**config.mk**
```make
export PLATFORM = ihp-sg13g2
export DESIGN_NAME = i2s_receiver_flat
export DESIGN_NICKNAME = d
export VERILOG_FILES = /design/src/rtl/i2s_receiver_if.sv /design/src/rtl/i2s_receiver.sv /design/src/flat_wrapper.sv
export SDC_FILE = /design/constraint.sdc
export NUM_CORES = 1
export LEC_CHECK = 0
export BUFFER_PORTS_ARGS = -buffer_cell sg13g2_buf_2
export CORE_MARGIN = 24
export CORE_UTILIZATION = 56
export DETAILED_ROUTE_END_ITERATION = 16
export GPL_TIMING_DRIVEN = 0
export PLACE_DENSITY = 0.83
export RECOVER_POWER = 100
export SYNTH_ARGS = -nofsm -noshare
export SYNTH_HDL_FRONTEND = slang
export SYNTH_SLANG_ARGS = --single-unit
export TNS_END_PERCENT = 5
```
**constraint.sdc**
```tcl
create_clock -name s_clk -period 1.18 [get_ports s_clk]
set_input_delay 0.059 -clock s_clk [delete_from_list [all_inputs] [get_ports s_clk]]
set_output_delay 0.059 -clock s_clk [all_outputs]
set_load 0.05 [all_outputs]
```
**src/rtl/i2s_receiver_if.sv**
```systemverilog
// I2S receiver bus: serial WS/data in, parallel samples and status out.
// Optional slot-length error outputs appear when I2S_RX_ERR_EN is defined.
interface i2s_receiver_if #(
  parameter int SAMPLE_W = 12
);
  logic                word_select;
  logic                sound_bit_in;
  logic [SAMPLE_W-1:0] left_sample;
  logic [SAMPLE_W-1:0] right_sample;
  logic                left_valid;
  logic                right_valid;
  logic                synced;
`ifdef I2S_RX_ERR_EN
  logic                slot_err;
  logic [7:0]          err_count;

  modport master (
    output word_select, sound_bit_in,
    input  left_sample, right_sample, left_valid, right_valid, synced,
    input  slot_err, err_count
  );
  modport slave (
    input  word_select, sound_bit_in,
    output left_sample, right_sample, left_valid, right_valid, synced,
    output slot_err, err_count
  );
`else
  modport master (
    output word_select, sound_bit_in,
    input  left_sample, right_sample, left_valid, right_valid, synced
  );
  modport slave (
    input  word_select, sound_bit_in,
    output left_sample, right_sample, left_valid, right_valid, synced
  );
`endif
endinterface

```
**src/rtl/i2s_receiver.sv**
```systemverilog
// Serial-to-parallel I2S receiver in the s_clk bit-clock domain (1-bit WS delay).
// Define I2S_RX_ERR_EN to add slot-length checking (slot_err, err_count).
module i2s_receiver #(
  parameter int SAMPLE_W  = 12,
  parameter int SLOT_BITS = 13
) (
  input  logic          s_clk,
  input  logic          reset,
  i2s_receiver_if.slave bus
);
  localparam int                  CNT_W   = $clog2(SAMPLE_W + 64);
  localparam logic [CNT_W-1:0]    CNT_MAX = CNT_W'(SAMPLE_W + 63);
  localparam logic [SAMPLE_W-1:0] MSB     = {1'b1, {(SAMPLE_W-1){1'b0}}};

  typedef enum logic [1:0] {INIT, HUNT, RECV} state_e;

  state_e              state_q, state_d;
  logic                ws_q;
  logic [SAMPLE_W-1:0] shift_q, shift_d;
  logic [CNT_W-1:0]    cnt_q, cnt_d;
  logic [SAMPLE_W-1:0] left_q, left_d, right_q, right_d;
  logic                lv_q, lv_d, rv_q, rv_d;
  logic                synced_q, synced_d;

  logic                ws_edge;
  logic [SAMPLE_W-1:0] bit_mask;
  logic [SAMPLE_W-1:0] word;

  // INIT only primes ws_q, so a WS already high at reset release is no edge.
  assign ws_edge  = (state_q != INIT) && (bus.word_select != ws_q);
  // Mask runs off the LSB end once cnt_q >= SAMPLE_W, dropping long-slot bits.
  assign bit_mask = MSB >> cnt_q;
  assign word     = shift_q | (bus.sound_bit_in ? bit_mask : '0);

  always_ff @(posedge s_clk or negedge reset) begin
    if (!reset) begin
      state_q  <= INIT;
      ws_q     <= 1'b0;
      shift_q  <= '0;
      cnt_q    <= '0;
      left_q   <= '0;
      right_q  <= '0;
      lv_q     <= 1'b0;
      rv_q     <= 1'b0;
      synced_q <= 1'b0;
    end else begin
      state_q  <= state_d;
      ws_q     <= bus.word_select;
      shift_q  <= shift_d;
      cnt_q    <= cnt_d;
      left_q   <= left_d;
      right_q  <= right_d;
      lv_q     <= lv_d;
      rv_q     <= rv_d;
      synced_q <= synced_d;
    end
  end

  always_comb begin
    state_d  = state_q;
    shift_d  = shift_q;
    cnt_d    = cnt_q;
    left_d   = left_q;
    right_d  = right_q;
    lv_d     = 1'b0;
    rv_d     = 1'b0;
    synced_d = synced_q;
    case (state_q)
      INIT: state_d = HUNT;
      HUNT: begin
        if (ws_edge) begin
          synced_d = 1'b1;
          shift_d  = '0;
          cnt_d    = '0;
          state_d  = RECV;
        end
      end
      RECV: begin
        if (ws_edge) begin
          // ws_q still holds the closing slot's channel.
          if (!ws_q) begin
            left_d = word;
            lv_d   = 1'b1;
          end else begin
            right_d = word;
            rv_d    = 1'b1;
          end
          shift_d = '0;
          cnt_d   = '0;
        end else begin
          shift_d = word;
          cnt_d   = (cnt_q == CNT_MAX) ? cnt_q : cnt_q + 1'b1;
        end
      end
      default: state_d = INIT;
    endcase
  end

  assign bus.left_sample  = left_q;
  assign bus.right_sample = right_q;
  assign bus.left_valid   = lv_q;
  assign bus.right_valid  = rv_q;
  assign bus.synced       = synced_q;

`ifdef I2S_RX_ERR_EN
  logic       err_q, err_d;
  logic [7:0] ecnt_q, ecnt_d;
  logic       bad_len;

  // Closing slot length counts the edge-cycle bit, hence cnt_q + 1.
  assign bad_len = (int'(cnt_q) + 1) != SLOT_BITS;

  always_ff @(posedge s_clk or negedge reset) begin
    if (!reset) begin
      err_q  <= 1'b0;
      ecnt_q <= '0;
    end else begin
      err_q  <= err_d;
      ecnt_q <= ecnt_d;
    end
  end

  always_comb begin
    err_d  = 1'b0;
    ecnt_d = ecnt_q;
    if (state_q == RECV && ws_edge && bad_len) begin
      err_d  = 1'b1;
      ecnt_d = (ecnt_q == 8'hFF) ? ecnt_q : ecnt_q + 8'd1;
    end
  end

  assign bus.slot_err  = err_q;
  assign bus.err_count = ecnt_q;
`endif
endmodule

```
**src/flat_wrapper.sv**
```systemverilog
// flat-port wrapper written by rule: the top's interface ports become plain ports
module i2s_receiver_flat 
#(
  parameter int SAMPLE_W  = 12,
  parameter int SLOT_BITS = 13
)
  (s_clk, reset, bus_word_select, bus_sound_bit_in, bus_left_sample, bus_right_sample, bus_left_valid, bus_right_valid, bus_synced);
  i2s_receiver_if #(.SAMPLE_W(SAMPLE_W)) bus_i ();
  input  logic s_clk;
  input  logic reset;
  input wire logic [$bits(bus_i.word_select)-1:0] bus_word_select;
  input wire logic [$bits(bus_i.sound_bit_in)-1:0] bus_sound_bit_in;
  output wire logic [$bits(bus_i.left_sample)-1:0] bus_left_sample;
  output wire logic [$bits(bus_i.right_sample)-1:0] bus_right_sample;
  output wire logic [$bits(bus_i.left_valid)-1:0] bus_left_valid;
  output wire logic [$bits(bus_i.right_valid)-1:0] bus_right_valid;
  output wire logic [$bits(bus_i.synced)-1:0] bus_synced;
  assign bus_i.word_select = bus_word_select;
  assign bus_i.sound_bit_in = bus_sound_bit_in;
  assign bus_left_sample = bus_i.left_sample;
  assign bus_right_sample = bus_i.right_sample;
  assign bus_left_valid = bus_i.left_valid;
  assign bus_right_valid = bus_i.right_valid;
  assign bus_synced = bus_i.synced;
  i2s_receiver #(.SAMPLE_W(SAMPLE_W), .SLOT_BITS(SLOT_BITS)) u_core (.s_clk(s_clk), .reset(reset), .bus(bus_i));
endmodule
```
### Word level (Yosys, flattened, before mapping)

Cells that the tools add are included.

* register bits: 49
* output and inout bits: 27

* add/sub/neg operators: 1
* equal/unequal tests: 6
* shift-type cells: 1
* multiplexer cells: 16
* bitwise gates (word level): 3
* reductions and logical operators: 10

Operator list (number)
* $mux 12: 3
* $pmux 12 s2: 1
* $mux 7: 3
* $pmux 7 s2: 1
* $or 12x12->12: 1
* $shr 12x7->12 const A: 1
* $reduce_and 3->1: 3
* $add 7x1->7 const B: 1
* $eq 7x7->1 const B: 1
* $mux 1: 6
* $pmux 2 s3: 1
* $reduce_and 2->1: 3
* $reduce_bool 2->1: 2
* $ne 3x2->1 const B: 1
* $eq 2x1->1 const B: 1
* $eq 2x2->1 const B: 1
* $logic_not 2->1: 1
* $mux 2: 1
* $ne 2x1->1 const B: 1
* $not 1->1: 2
* $logic_and 1x1->1: 1
* $ne 1x1->1: 1

### Depth between registers and ports, before layout

Gate-level depths: netlist of the first run.

* word-level depth: 5
* mapped depth: 6
* gate-level depth less buffers: 4

### Least setup slack after synthesis of the first run

Ideal clock, no wire load.

* kind: flip-flop to flip-flop
* start point: register u_core.state_q[1]
* end point: register u_core.left_q[6], in the netlist u_core.bus.left_sample[6]
* setup time: 0.125 ns
* arrival time: 0.805 ns
* path slack: 0.250 ns
* stages on the path, launching flop included: 7
* period minus slack after synthesis: 0.930 ns
* cell sequence: dfrbpq_1 -> nor2b_1 -> and3_1 -> buf_8 -> buf_8 -> nor2_1 -> a21oi_1

* cells in the longest elaborated chain, start to end: 3
* elaborated cells on any way between the ends: 4
* classes of those cells: 1 x eq/ne; 3 x reduce/logical

Ends and longest elaborated chain
* start: declaration: RTL line i2s_receiver.sv:17 `state_e state_q, state_d;`
* start signal: assignment: RTL line i2s_receiver.sv:47 `state_q <= state_d;`
* $reduce_bool 2->1: RTL line i2s_receiver.sv:30 `assign ws_edge = (state_q != INIT) && (bus.word_select != ws_q);`
* $logic_and 1x1->1: RTL line i2s_receiver.sv:30
* $reduce_and 3->1 (no source line) *
* end signal: assignment: RTL line i2s_receiver.sv:51 `left_q <= left_d;`
* end: declaration: RTL line i2s_receiver.sv:21 `logic [SAMPLE_W-1:0] left_q, left_d, right_q, right_d;`

Every way passes the cells marked *; elsewhere a longest branch is shown, timed or not.
A chain may end at the register's enable or synchronous reset.

### Worst setup path in the final report of the first run

* start point: register u_core.ws_q
* end point: register u_core.shift_q[6]

* cells in the longest elaborated chain, start to end: 4
* elaborated cells on any way between the ends: 6
* classes of those cells: 2 x eq/ne; 2 x mux; 2 x reduce/logical

Ends and longest elaborated chain
* start: declaration: RTL line i2s_receiver.sv:18 `logic ws_q;`
* start signal: assignment: RTL line i2s_receiver.sv:48 `ws_q <= bus.word_select;`
* $ne 1x1->1 *: RTL line i2s_receiver.sv:30
* $logic_and 1x1->1 *: RTL line i2s_receiver.sv:30
* $mux 12 or $ne 2x1->1 (tied branches)
* $pmux 12 s2 or $reduce_and 2->1 (tied branches)
* end signal: assignment: RTL line i2s_receiver.sv:49 `shift_q <= shift_d;`
* end: declaration: RTL line i2s_receiver.sv:19 `logic [SAMPLE_W-1:0] shift_q, shift_d;`

Marks and branches as above.

==> results of run 1 <==
[per-layer routing]
layer   vias to the layer above  GRT usage
Metal5                        -          0
Metal4                        2   0.000262
Metal3                       26     0.0869
Metal2                      779      0.163
Metal1                      893          -
[how the worst min path moves through the flow]
| stage | cells past startpoint | slack (ns) | to |
|---|---|---|---|
| finish | 5 | 0.21 | u_core.bus.right_sample[2] |
| global route | 4 | 0.23 | u_core.bus.right_valid |
| global placement | 1 | 0.19 | u_core.ws_q |
| floorplan | 0 | 0.09 | u_core.ws_q |
| detailed placement | 1 | 0.19 | u_core.ws_q |
| CTS | 4 | 0.14 | u_core.bus.right_valid |
[cells by family after synthesis]
logic type,Yosys count
simple gates,74
compound gates,62
flops,49
buf+inv,17
xor+xnor,2
mux,1
[per-stage QoR]
step / util / power (mW) / instance area, um2 / setup WS [ns]
5_1_grt: 0.689 / 5.79 / 4590 / -0.0102
3_5_place_dp: 0.653 / 4.93 / 4350 / -0.245
6_report: 0.689 / 5.50 / 4590 / 0.0566
4_1_cts: 0.689 / 5.61 / 4590 / 0.00870
3_3_place_gp: 0.635 / 4.85 / 4240 / 0.0489
2_1_floorplan: - / 4.34 / 3960 / 0.250
[sequential cells by signal, summed over array words and instances (netlist names)]
signal                   cells
u_core.shift_q              12
u_core.bus.synced            1
u_core.bus.right_valid       1
u_core.bus.right_sample     12
u_core.bus.left_valid        1
u_core.cnt_q                 7
u_core.state_q               2
u_core.ws_q                  1
u_core.bus.left_sample      12
[power by group through the flow]
stage	Combinational, mW	Clock [mW]	Sequential [mW]
3_5_place_dp	1.80	0	3.12
6_report	1.74	0.661	3.10
5_1_grt	1.90	0.746	3.14
4_1_cts	1.84	0.674	3.10
2_1_floorplan	0.582	0	3.76
3_3_place_gp	1.75	0	3.10
[cells in the final DEF (no fill, tap or decap), drive strengths merged]
cell type	n
mux2	1
xnor2	1
and4	2
o21ai	3
a21o	1
a22oi	3
nand3	3
or4	1
and3	2
buf	71
and2	1
inv	14
nor2b	2
nor3	7
xor2	1
nand2	6
dlygate4sd3	1
a21oi	55
nor2	27
nand3b	12
or2	4
nor4	3
dfrbpq	49
nand2b	4
[timing repair]
item	in CTS	in global routing
hold endpoints to repair	1	0
pin swaps	1	3
gates resized for setup	9	9
setup endpoints to repair	28	35
hold buffers	1	0
setup buffers	4	2
[cells in the mapped netlist]
master	number
nor3_1	5
nand3_1	3
a21oi_1	48
xnor2_1	1
or2_1	4
or4_1	1
nor3_2	2
o21ai_1	3
nor2b_1	2
buf_1	1
a21o_1	1
inv_1	7
buf_2	3
nand3b_1	12
nor2_1	27
and4_1	2
a22oi_1	3
nand2b_1	4
buf_8	5
and2_1	1
nand2_1	5
xor2_1	1
mux2_1	1
buf_4	1
a21oi_2	7
and3_1	2
dfrbpq_1	49
nor4_1	3
nand2_2	1
[worst register-to-register path, stage delays in order (launching register included)]
cell      delay (ns)
dfrbpq_1        0.21
xnor2_1         0.11
buf_2           0.11
nor3_2          0.14
buf_2           0.14
buf_2           0.13
nand3b_1        0.10
a21oi_1         0.07
[cell type report]
| class | count | share of cell area |
|---|---|---|
| plain buffers | 10 | 0.0344 |
| clock buffers | 9 | 0.0284 |
| clock inverters | 7 | 0.00829 |
| inverters | 7 | 0.00829 |
| multi-input cells | 139 | 0.303 |
| flip-flops and latches | 49 | 0.523 |
| repair buffers | 53 | 0.0940 |
==> results.md, run 1 <==
- GRT Overall Usage: 0.0603
- Complex-gate fraction of the synthesized area: 0.154
- CTS tree: built
- Actual slew at the worst max-slew pin: around 0.29 ns
- Combinational Power Share: 0.316
- Grt total ovfl: 0
- Vias in the first global route: ~1800
- Dpl hpwl: 5.44 mm
- Buf/Inv on CP: 3
- Mux contribution to synthesized area: 0.00458
- Detailed Route WL: about 7.3 mm
- Critical path arrival: roughly 1.2 ns
- Simple-gate area share of the yosys netlist: 0.177
- Post-synthesis xor/xnor area fraction: 0.00732
- Leakage: about 150 nW
- GP Congestion: between 0.4 and 0.5
- Worst skew pair latency: between 0.2 and 0.25 ns
- Diode count: 0
- Rel. slew slack: 0.885
- Metal3 WL: roughly 3 mm
- Min Tclk post-route: roughly 1.1 ns
- Worst Setup Start Kind: flop
- Cell accounting for the most synthesized area: dfrbpq_1
- Die height: about 130 um
- Die area: ~17000 um2
- Reg2reg path depth: 7
- DR top layer: Metal5
- Critical path launch point: u_core.ws_q
- PwrDens: ~1200 nW/um2
- Synth top area cells: dfrbpq_1 (61%), a21oi_1 (11%), nor2_1 (4.9%)
- Max-fanout violation count: 0
- Reg clk slew, reported paths: approximately 0.050 ns
- DRT iter0 DRCs: roughly 140
- Final Cycle Share: 0.952
- Site Rows: 21
- Cts bufs inserted: 9
- Worst VDD drop: about 7.4 mV
- Crit-path max FO: 8
- Global-route wire length before repair: around 12 mm
- Sw Share: 0.324
- Most common cell on crit path: buf_2
- Cell area after synthesis: 3960 um2
- Metal4 wire length: approximately 110 um
- CP Capture Point: u_core.shift_q[6]
- Clk sink count: roughly 50
- Mapped Nets: around 210
- Fin nets: 273
- Routed length per instance: approximately 26 um
- I/O Pins: 31
- Delay of the slowest cell on the worst path: around 0.21 ns
- Antenna violations before repair: 0
- Post-DRT Antenna Nets: 0
- FF+latch count, synth: between 40 and 50
- Placed cells: ~250
- Area Overhead vs Synth: 15.9%
- Maxcap violations: 0
- Layout cell share with drive strength beyond 1: 0.157
- Worst endpoint required time: about 1.3 ns
- Wire length on Metal2: a little over 4 mm
- Hold path start: bus_word_select
- Status: completed
- Drt via density: 6.20
- Crit path capture type: flop
- Post-Route Setup TNS: 0 ns
- Setup violations, final: 0
- Layout Cells excl Fill: around 270
- Initial core utilization: 0.595
- Core ar.: around 6700 um2
- Largest family of logic cells by synthesized area: simple AND/OR/NAND/NOR gates
- Number of fill cells: approximately 330
- Final Hold Vio Count: 0
- Switching power: approximately 1.8 mW
- Worst Hold Class: in -> reg
- Int Power: 3.72 mW
- Reg-to-reg critical path startpoint: u_core.ws_q
- Seq/Total Area, Yosys: 0.606
- Port bufs: 30
- Flop-to-flop setup slack: 0.06 ns
- Syn Area/Cell: 19.3 um2
- Crit Path Class: reg -> reg
- Maximum clock rate: approximately 900 MHz
- Via count: 1700
- CP max stage cell: dfrbpq_1
- Critical path's top delay family: buffers and inverters
- Count of different cell masters after synthesis: 29
- Yosys top cell area share: 0.606
- Pin count of the biggest net entering global routing: 9
- Hold Slack: about 0.21 ns
- Clock Skews: between 0.004 and 0.005 ns
- Yosys warning count: 1
- # DRC: 0
- Worst path cell trace: xnor2_1, buf_2, nor3_2, buf_2, buf_2, nand3b_1, a21oi_1
- N_taps: 0
- Final Slew Violations: 0
- Cell count after synthesis: roughly 200
- Reg2reg end: u_core.shift_q[6]
- Clock network power share: 0.120
- Width of the die: 132 um
- Drt pass-1 iters: 4
- WP depth: 7
- Clock Tree Buf Depth: 2
- H-tree Lvls: 3
- RSZ-0062 raised after global routing: true
- Multi-input gate area: 1390 um2
- CTS root buf: buf_4
- Seq pwr share: 0.563
- Register Area: roughly 2400 um2
Power figures use the tool's default switching activity.
==> run 2: changes to the inputs <==
GPL_TIMING_DRIVEN = unset   (was 0)
==> results.md, run 2 (synthesis gave the netlist of run 1 again) <==
- Area Overhead vs Synth: 12.3%
- Tot Pwr: 5.42 mW (-1.4%)
- Clock Skews: 0.00616 ns (+0.00137 ns)
- Post-Route Setup TNS: 0 ns (unchanged)
- N_taps: 0 (unchanged)
- Core ar.: 6670 um2 (unchanged)
- Reg clk slew, reported paths: 0.05 ns (about the same)
- Site Rows: 21 (unchanged)
- RSZ-0062 raised after global routing: false
- Layout Cells excl Fill: 271 (-1.1%)
- Pin count of the biggest net entering global routing: 9 (unchanged)
- H-tree Lvls: 3 (unchanged)
- Post-DRT Antenna Nets: 0 (unchanged)
- Highest-count cells in the layout ignoring fill and taps: buf_1 (52), dfrbpq_1 (49), a21oi_1 (48)
- Clk sink count: 49 (unchanged)
- Final Cycle Share: 0.933 (-0.0190)
- Status: completed
- CTS root buf: buf_4
- I/O Pins: 31 (unchanged)
- CTS tree: built
- Clock Tree Buf Depth: 2 (unchanged)
- Placed cells: 252 (+0.40%)
- GRT Overall Usage: 0.0573 (-0.00298)
- Most common cell after layout, fill and taps aside: buf_1
- Via count: 1729 (+1.7%)
- Leakage: 160 nW (+5.8%)
- Vias in the first global route: 1751 (-1.7%)
- Global-route wire length before repair: 11.3 mm (-3.9%)
- Critical path arrival: 1.21 ns (-0.02 ns)
- Delay of the slowest cell on the worst path: 0.36 ns (+0.15 ns)
- Final Hold Vio Count: 0 (unchanged)
- Final Slew Violations: 0 (unchanged)
- Maxcap violations: 0 (unchanged)
- Drt pass-1 iters: 4 (unchanged)
- CP max stage cell: dlygate4sd3_1
- Detailed Route WL: 6.95 mm (-4.3%)
- Worst VDD drop: 10.9 mV (+46%)
- PwrDens: 1220 nW/um2 (+1.7%)
- Min Tclk post-route: 1.10 ns (-0.0224 ns)
- Initial core utilization: 0.595 (unchanged)
- Crit Path Class: in -> reg
- Die height: 132 um (unchanged)
- # DRC: 0 (unchanged)
- GP Congestion: 0.489 (unchanged)
- Worst Setup Start Kind: input pin
- Worst endpoint required time: 1.29 ns (about the same)
- Setup violations, final: 0 (unchanged)
- Port bufs: 30 (unchanged)
- Crit path capture type: flop
- Layout cell share with drive strength beyond 1: 0.103 (-0.0536)
- Maximum clock rate: 908 MHz (+2.0%)
- Dpl hpwl: 5.29 mm (-2.8%)
- Worst skew pair latency: 0.24 ns (about the same)
- Routed length per instance: 25.6 um (-3.3%)
- Rel. slew slack: 0.901 (+0.0158)
- Width of the die: 132 um (unchanged)
- Worst path cell trace: dlygate4sd3_1, buf_1, xnor2_1, nor3_2, buf_2, nand3b_1, a21oi_1
- Worst Hold Class: in -> async
- Die area: 17500 um2 (unchanged)
- Fin nets: 270 (-1.1%)
- Max-fanout violation count: 0 (unchanged)
- Cts bufs inserted: 9 (unchanged)
- Grt total ovfl: 0 (unchanged)
- Diode count: 0 (unchanged)
- Crit-path max FO: 8 (unchanged)
- Drt via density: 6.38 (+2.8%)
- DRT iter0 DRCs: 159 (+15%)
- Antenna violations before repair: 0 (unchanged)
- Number of fill cells: 319 (-3.9%)
- Actual slew at the worst max-slew pin: 0.248 ns (-0.0397 ns)
## run 2: through the flow
| step | util | worst slack [ns] | hold slack (ns) | area [um2] |
|---|---|---|---|---|
| after floorplan | - | 0.250 | 0.0912 | 3960 |
| after global placement | 0.645 | 0.0772 | 0.192 | 4300 |
| after detailed placement | 0.645 | 0.0274 | 0.194 | 4300 |
| after CTS | 0.674 | 0.0443 | 0.0783 | 4490 |
| after global routing | 0.668 | 0.00659 | 0.159 | 4450 |
| final | 0.668 | 0.0790 | 0.162 | 4450 |
## run 2: worst paths after layout
check                      cells after the start                 startpoint                         end  slack [ns]
min                                            1                      reset  u_core.bus.right_sample[5]        0.16
max reg2reg                                    5          u_core.state_q[1]  u_core.bus.left_sample[10]        0.09
max                                            7            bus_word_select          u_core.shift_q[10]        0.08
min in group s_clk                             5           bus_sound_bit_in           u_core.shift_q[5]        0.26
max in group asynchronous                      3                      reset             u_core.cnt_q[2]        0.50
min reg2reg                                    2  u_core.bus.left_sample[9]   u_core.bus.left_sample[9]        0.30
## run 2: power breakdown
group	total (mW)	internal [mW]	switching, mW
combinational	1.67	0.450	1.22
sequential	3.09	2.91	0.189
clock	0.664	0.299	0.365
## run 2: timing repair
action,in CTS,in global routing
setup buffers,0,2
hold endpoints to repair,1,0
hold buffers,1,0
gates resized for setup,1,3
pin swaps,0,1
endpoints found under the setup margin,1,21
## run 2: critical path, delay by kind of cell
kind | cells | cell delay [ns]
AO/OA/AOI/OAI | 1 | 0.07
XOR/XNOR | 1 | 0.13
buffers and inverters | 3 | 0.65
AND/OR/NAND/NOR | 2 | 0.30
## run 2: area by class of cell
cell class,instances,area (um2),share of cell area
Clock buffer,9,131,0.0293
Clock inverter,7,38.1,0.00856
Inverter,7,38.1,0.00856
Multi-Input combinational cell,139,1370,0.308
Sequential cell,49,2400,0.539
Timing Repair Buffer,60,472,0.106
## run 2: per-layer routing
metal	GRT usage	up-vias	wire, um	part of all wire
Metal1	-	882	-	-
Metal2	0.157	818	3860	0.56
Metal3	0.0814	29	2930	0.42
Metal4	0	0	157	0.023
Metal5	0	-	0	0
==> run 3: changes to the inputs <==
REMOVE_ABC_BUFFERS = 1   (was unset)
SETUP_SLACK_MARGIN = 0.15   (was unset)
==> results.md, run 3 (synthesis gave the netlist of run 1 again) <==
- Status: completed
- # DRC: 0 (unchanged)
- Grt total ovfl: 0 (unchanged)
- Metal4 wire length: 137 um (-13%)
- Diode count: 0 (unchanged)
- I/O Pins: 31 (unchanged)
- Detailed Route WL: 6.82 mm (-1.8%)
- Delay of the slowest cell on the worst path: 0.25 ns (-0.11 ns)
- Combinational Power Share: 0.308 (about the same)
- Max-fanout violation count: 0 (unchanged)
- RSZ-0062 raised after global routing: true
- Antenna violations before repair: 0 (unchanged)
- CP max stage cell: dfrbpq_1
- GRT Overall Usage: 0.0546 (-0.00275)
- Core Util, Final: 0.676 (+0.00816)
- Final setup margin: 0.152 ns (+0.0728 ns)
- Crit Path Class: reg -> reg
- Drt via density: 6.28 (-1.6%)
- N_taps: 0 (unchanged)
- Min Tclk post-route: 1.03 ns (-0.0728 ns)
- Drt pass-1 iters: 4 (unchanged)
- Layout cell share with drive strength beyond 1: 0.104 (+0.000622)
- Dpl hpwl: 5.04 mm (-4.9%)
- Critical path arrival: 1.13 ns (-0.08 ns)
- Port bufs: 30 (unchanged)
- Clock Skews: 0.00491 ns (-0.00125 ns)
- Reg clk slew, reported paths: 0.05 ns (about the same)
- Worst Hold Class: in -> async
- Metal3 WL: 3.22 mm (+10%)
- Worst Setup Start Kind: flop
- Worst endpoint required time: 1.28 ns (about the same)
- Die height: 132 um (unchanged)
- Clk sink count: 49 (unchanged)
- Critical path launch point: u_core.cnt_q[6]
- Core ar.: 6670 um2 (unchanged)
- Global-route wire length before repair: 10.9 mm (-3.7%)
- Post-Place Worst Slack: 0.106 ns (+0.0784 ns)
- DRT iter0 DRCs: 134 (-16%)
- Highest-count cells in the layout ignoring fill and taps: buf_1 (63), a21oi_1 (48), dfrbpq_1 (46)
- Initial core utilization: 0.595 (unchanged)
- Crit-path max FO: 7 (-1)
- Seq pwr share: 0.568 (-0.003)
- Most common cell after layout, fill and taps aside: buf_1
- Setup violations, final: 0 (unchanged)
- Final Cycle Share: 0.871 (-0.0617)
- Width of the die: 132 um (unchanged)
- Cts bufs inserted: 9 (unchanged)
- Fin nets: 278 (+3.0%)
- Clock network power share: 0.124 (+0.002)
- Worst path cell trace: inv_1, or4_1, a21o_1, o21ai_1
- PwrDens: 1200 nW/um2 (-1.2%)
- Die area: 17500 um2 (unchanged)
- Int Power: 3.66 mW (+0.18%)
- Worst VDD drop: 7.40 mV (-32%)
- Rel. slew slack: 0.902 (+0.00155)
- H-tree Lvls: 3 (unchanged)
- Critical path's top delay family: compound AO/OA/AOI/OAI gates
- Crit path capture type: flop
- Post-DRT Antenna Nets: 0 (unchanged)
- Routed length per instance: 24.5 um (-4.6%)
- Maxcap violations: 0 (unchanged)
- Via count: 1751 (+1.3%)
- Buf/Inv on CP: 1 (-2)
- Pin count of the biggest net entering global routing: 9 (unchanged)
- Worst skew pair latency: 0.24 ns (about the same)
- Switching power: 1.77 mW (-0.29%)
- GP Congestion: 0.494 (+1.1%)
- Final Hold Vio Count: 0 (unchanged)
- CTS tree: built
- Area Overhead vs Synth: 13.7%
- Tot Pwr: 5.43 mW (about the same)
- Wire length on Metal2: 3.47 mm (-10%)
- Maximum clock rate: 973 MHz (+7.1%)
- Sw Share: 0.325 (-0.00103)
- Clock Tree Buf Depth: 2 (unchanged)
- Post-Route Setup TNS: 0 ns (unchanged)
- CTS root buf: buf_4
- Leakage: 154 nW (-4.1%)
- Reg-to-reg critical path startpoint: u_core.cnt_q[6]
- Vias in the first global route: 1792 (+2.3%)
- Final Slew Violations: 0 (unchanged)
- Site Rows: 21 (unchanged)
- Actual slew at the worst max-slew pin: 0.245 ns (-0.00390 ns)
run 3: final timing paths:
| kind | endpoint | slack [ns] | cells after the start |
|---|---|---|---|
| setup / recovery | u_core.cnt_q[2] | 0.15 | 4 |
| hold / removal | u_core.bus.left_sample[3] | 0.21 | 2 |
| min in group s_clk | u_core.shift_q[3] | 0.22 | 5 |
| hold reg to reg | u_core.state_q[0] | 0.29 | 1 |
| setup reg to reg | u_core.cnt_q[2] | 0.15 | 4 |
| max in group asynchronous | u_core.cnt_q[1] | 0.62 | 3 |
run 3: worst register-to-register path, delay by kind of cell, from the launching register on:
| family | cells | stage delay, ns |
|---|---|---|
| AND/OR/NAND/NOR | 1 | 0.23 |
| flip-flops | 1 | 0.25 |
| AO/OA/AOI/OAI | 2 | 0.32 |
| buffers and inverters | 1 | 0.09 |
run 3: area by class of cell:
class	count	area, um2
clock buffer	9	131
clock inverter	7	38.1
fill	345	2160
inverter	7	38.1
multi-input combinational	139	1380
sequential	49	2410
timing repair buffer	68	515
run 3: per-layer routing:
layer	vias to the layer above	global-route usage	share of wire
Metal1	902	-	-
Metal2	810	0.136	0.51
Metal3	39	0.0879	0.47
Metal4	0	0	0.020
Metal5	-	0	0
run 3: timing repair:
item	in CTS	in global routing
resized for setup	1	23
setup endpoints to repair	14	45
hold endpoints to repair	1	0
pin swaps	1	3
hold buffers	1	0
setup buffers	3	4
cloned	0	0
run 3: power groups by stage:
stage	clock (mW)	combinational (mW)	sequential [mW]
floorplan	0	0.509	3.76
global placement	0	1.73	3.11
detailed placement	0	1.76	3.12
CTS	0.678	1.78	3.09
global route	0.740	1.82	3.13
finish	0.672	1.67	3.08
run 3: stage by stage:
stage	instances	cell area, um2	hold slack (ns)
after floorplan	195	3800	0.0912
final	279	4510	0.214
after global placement	255	4290	0.193
after CTS	275	4500	0.150
after detailed placement	255	4290	0.198
after global routing	279	4510	0.235
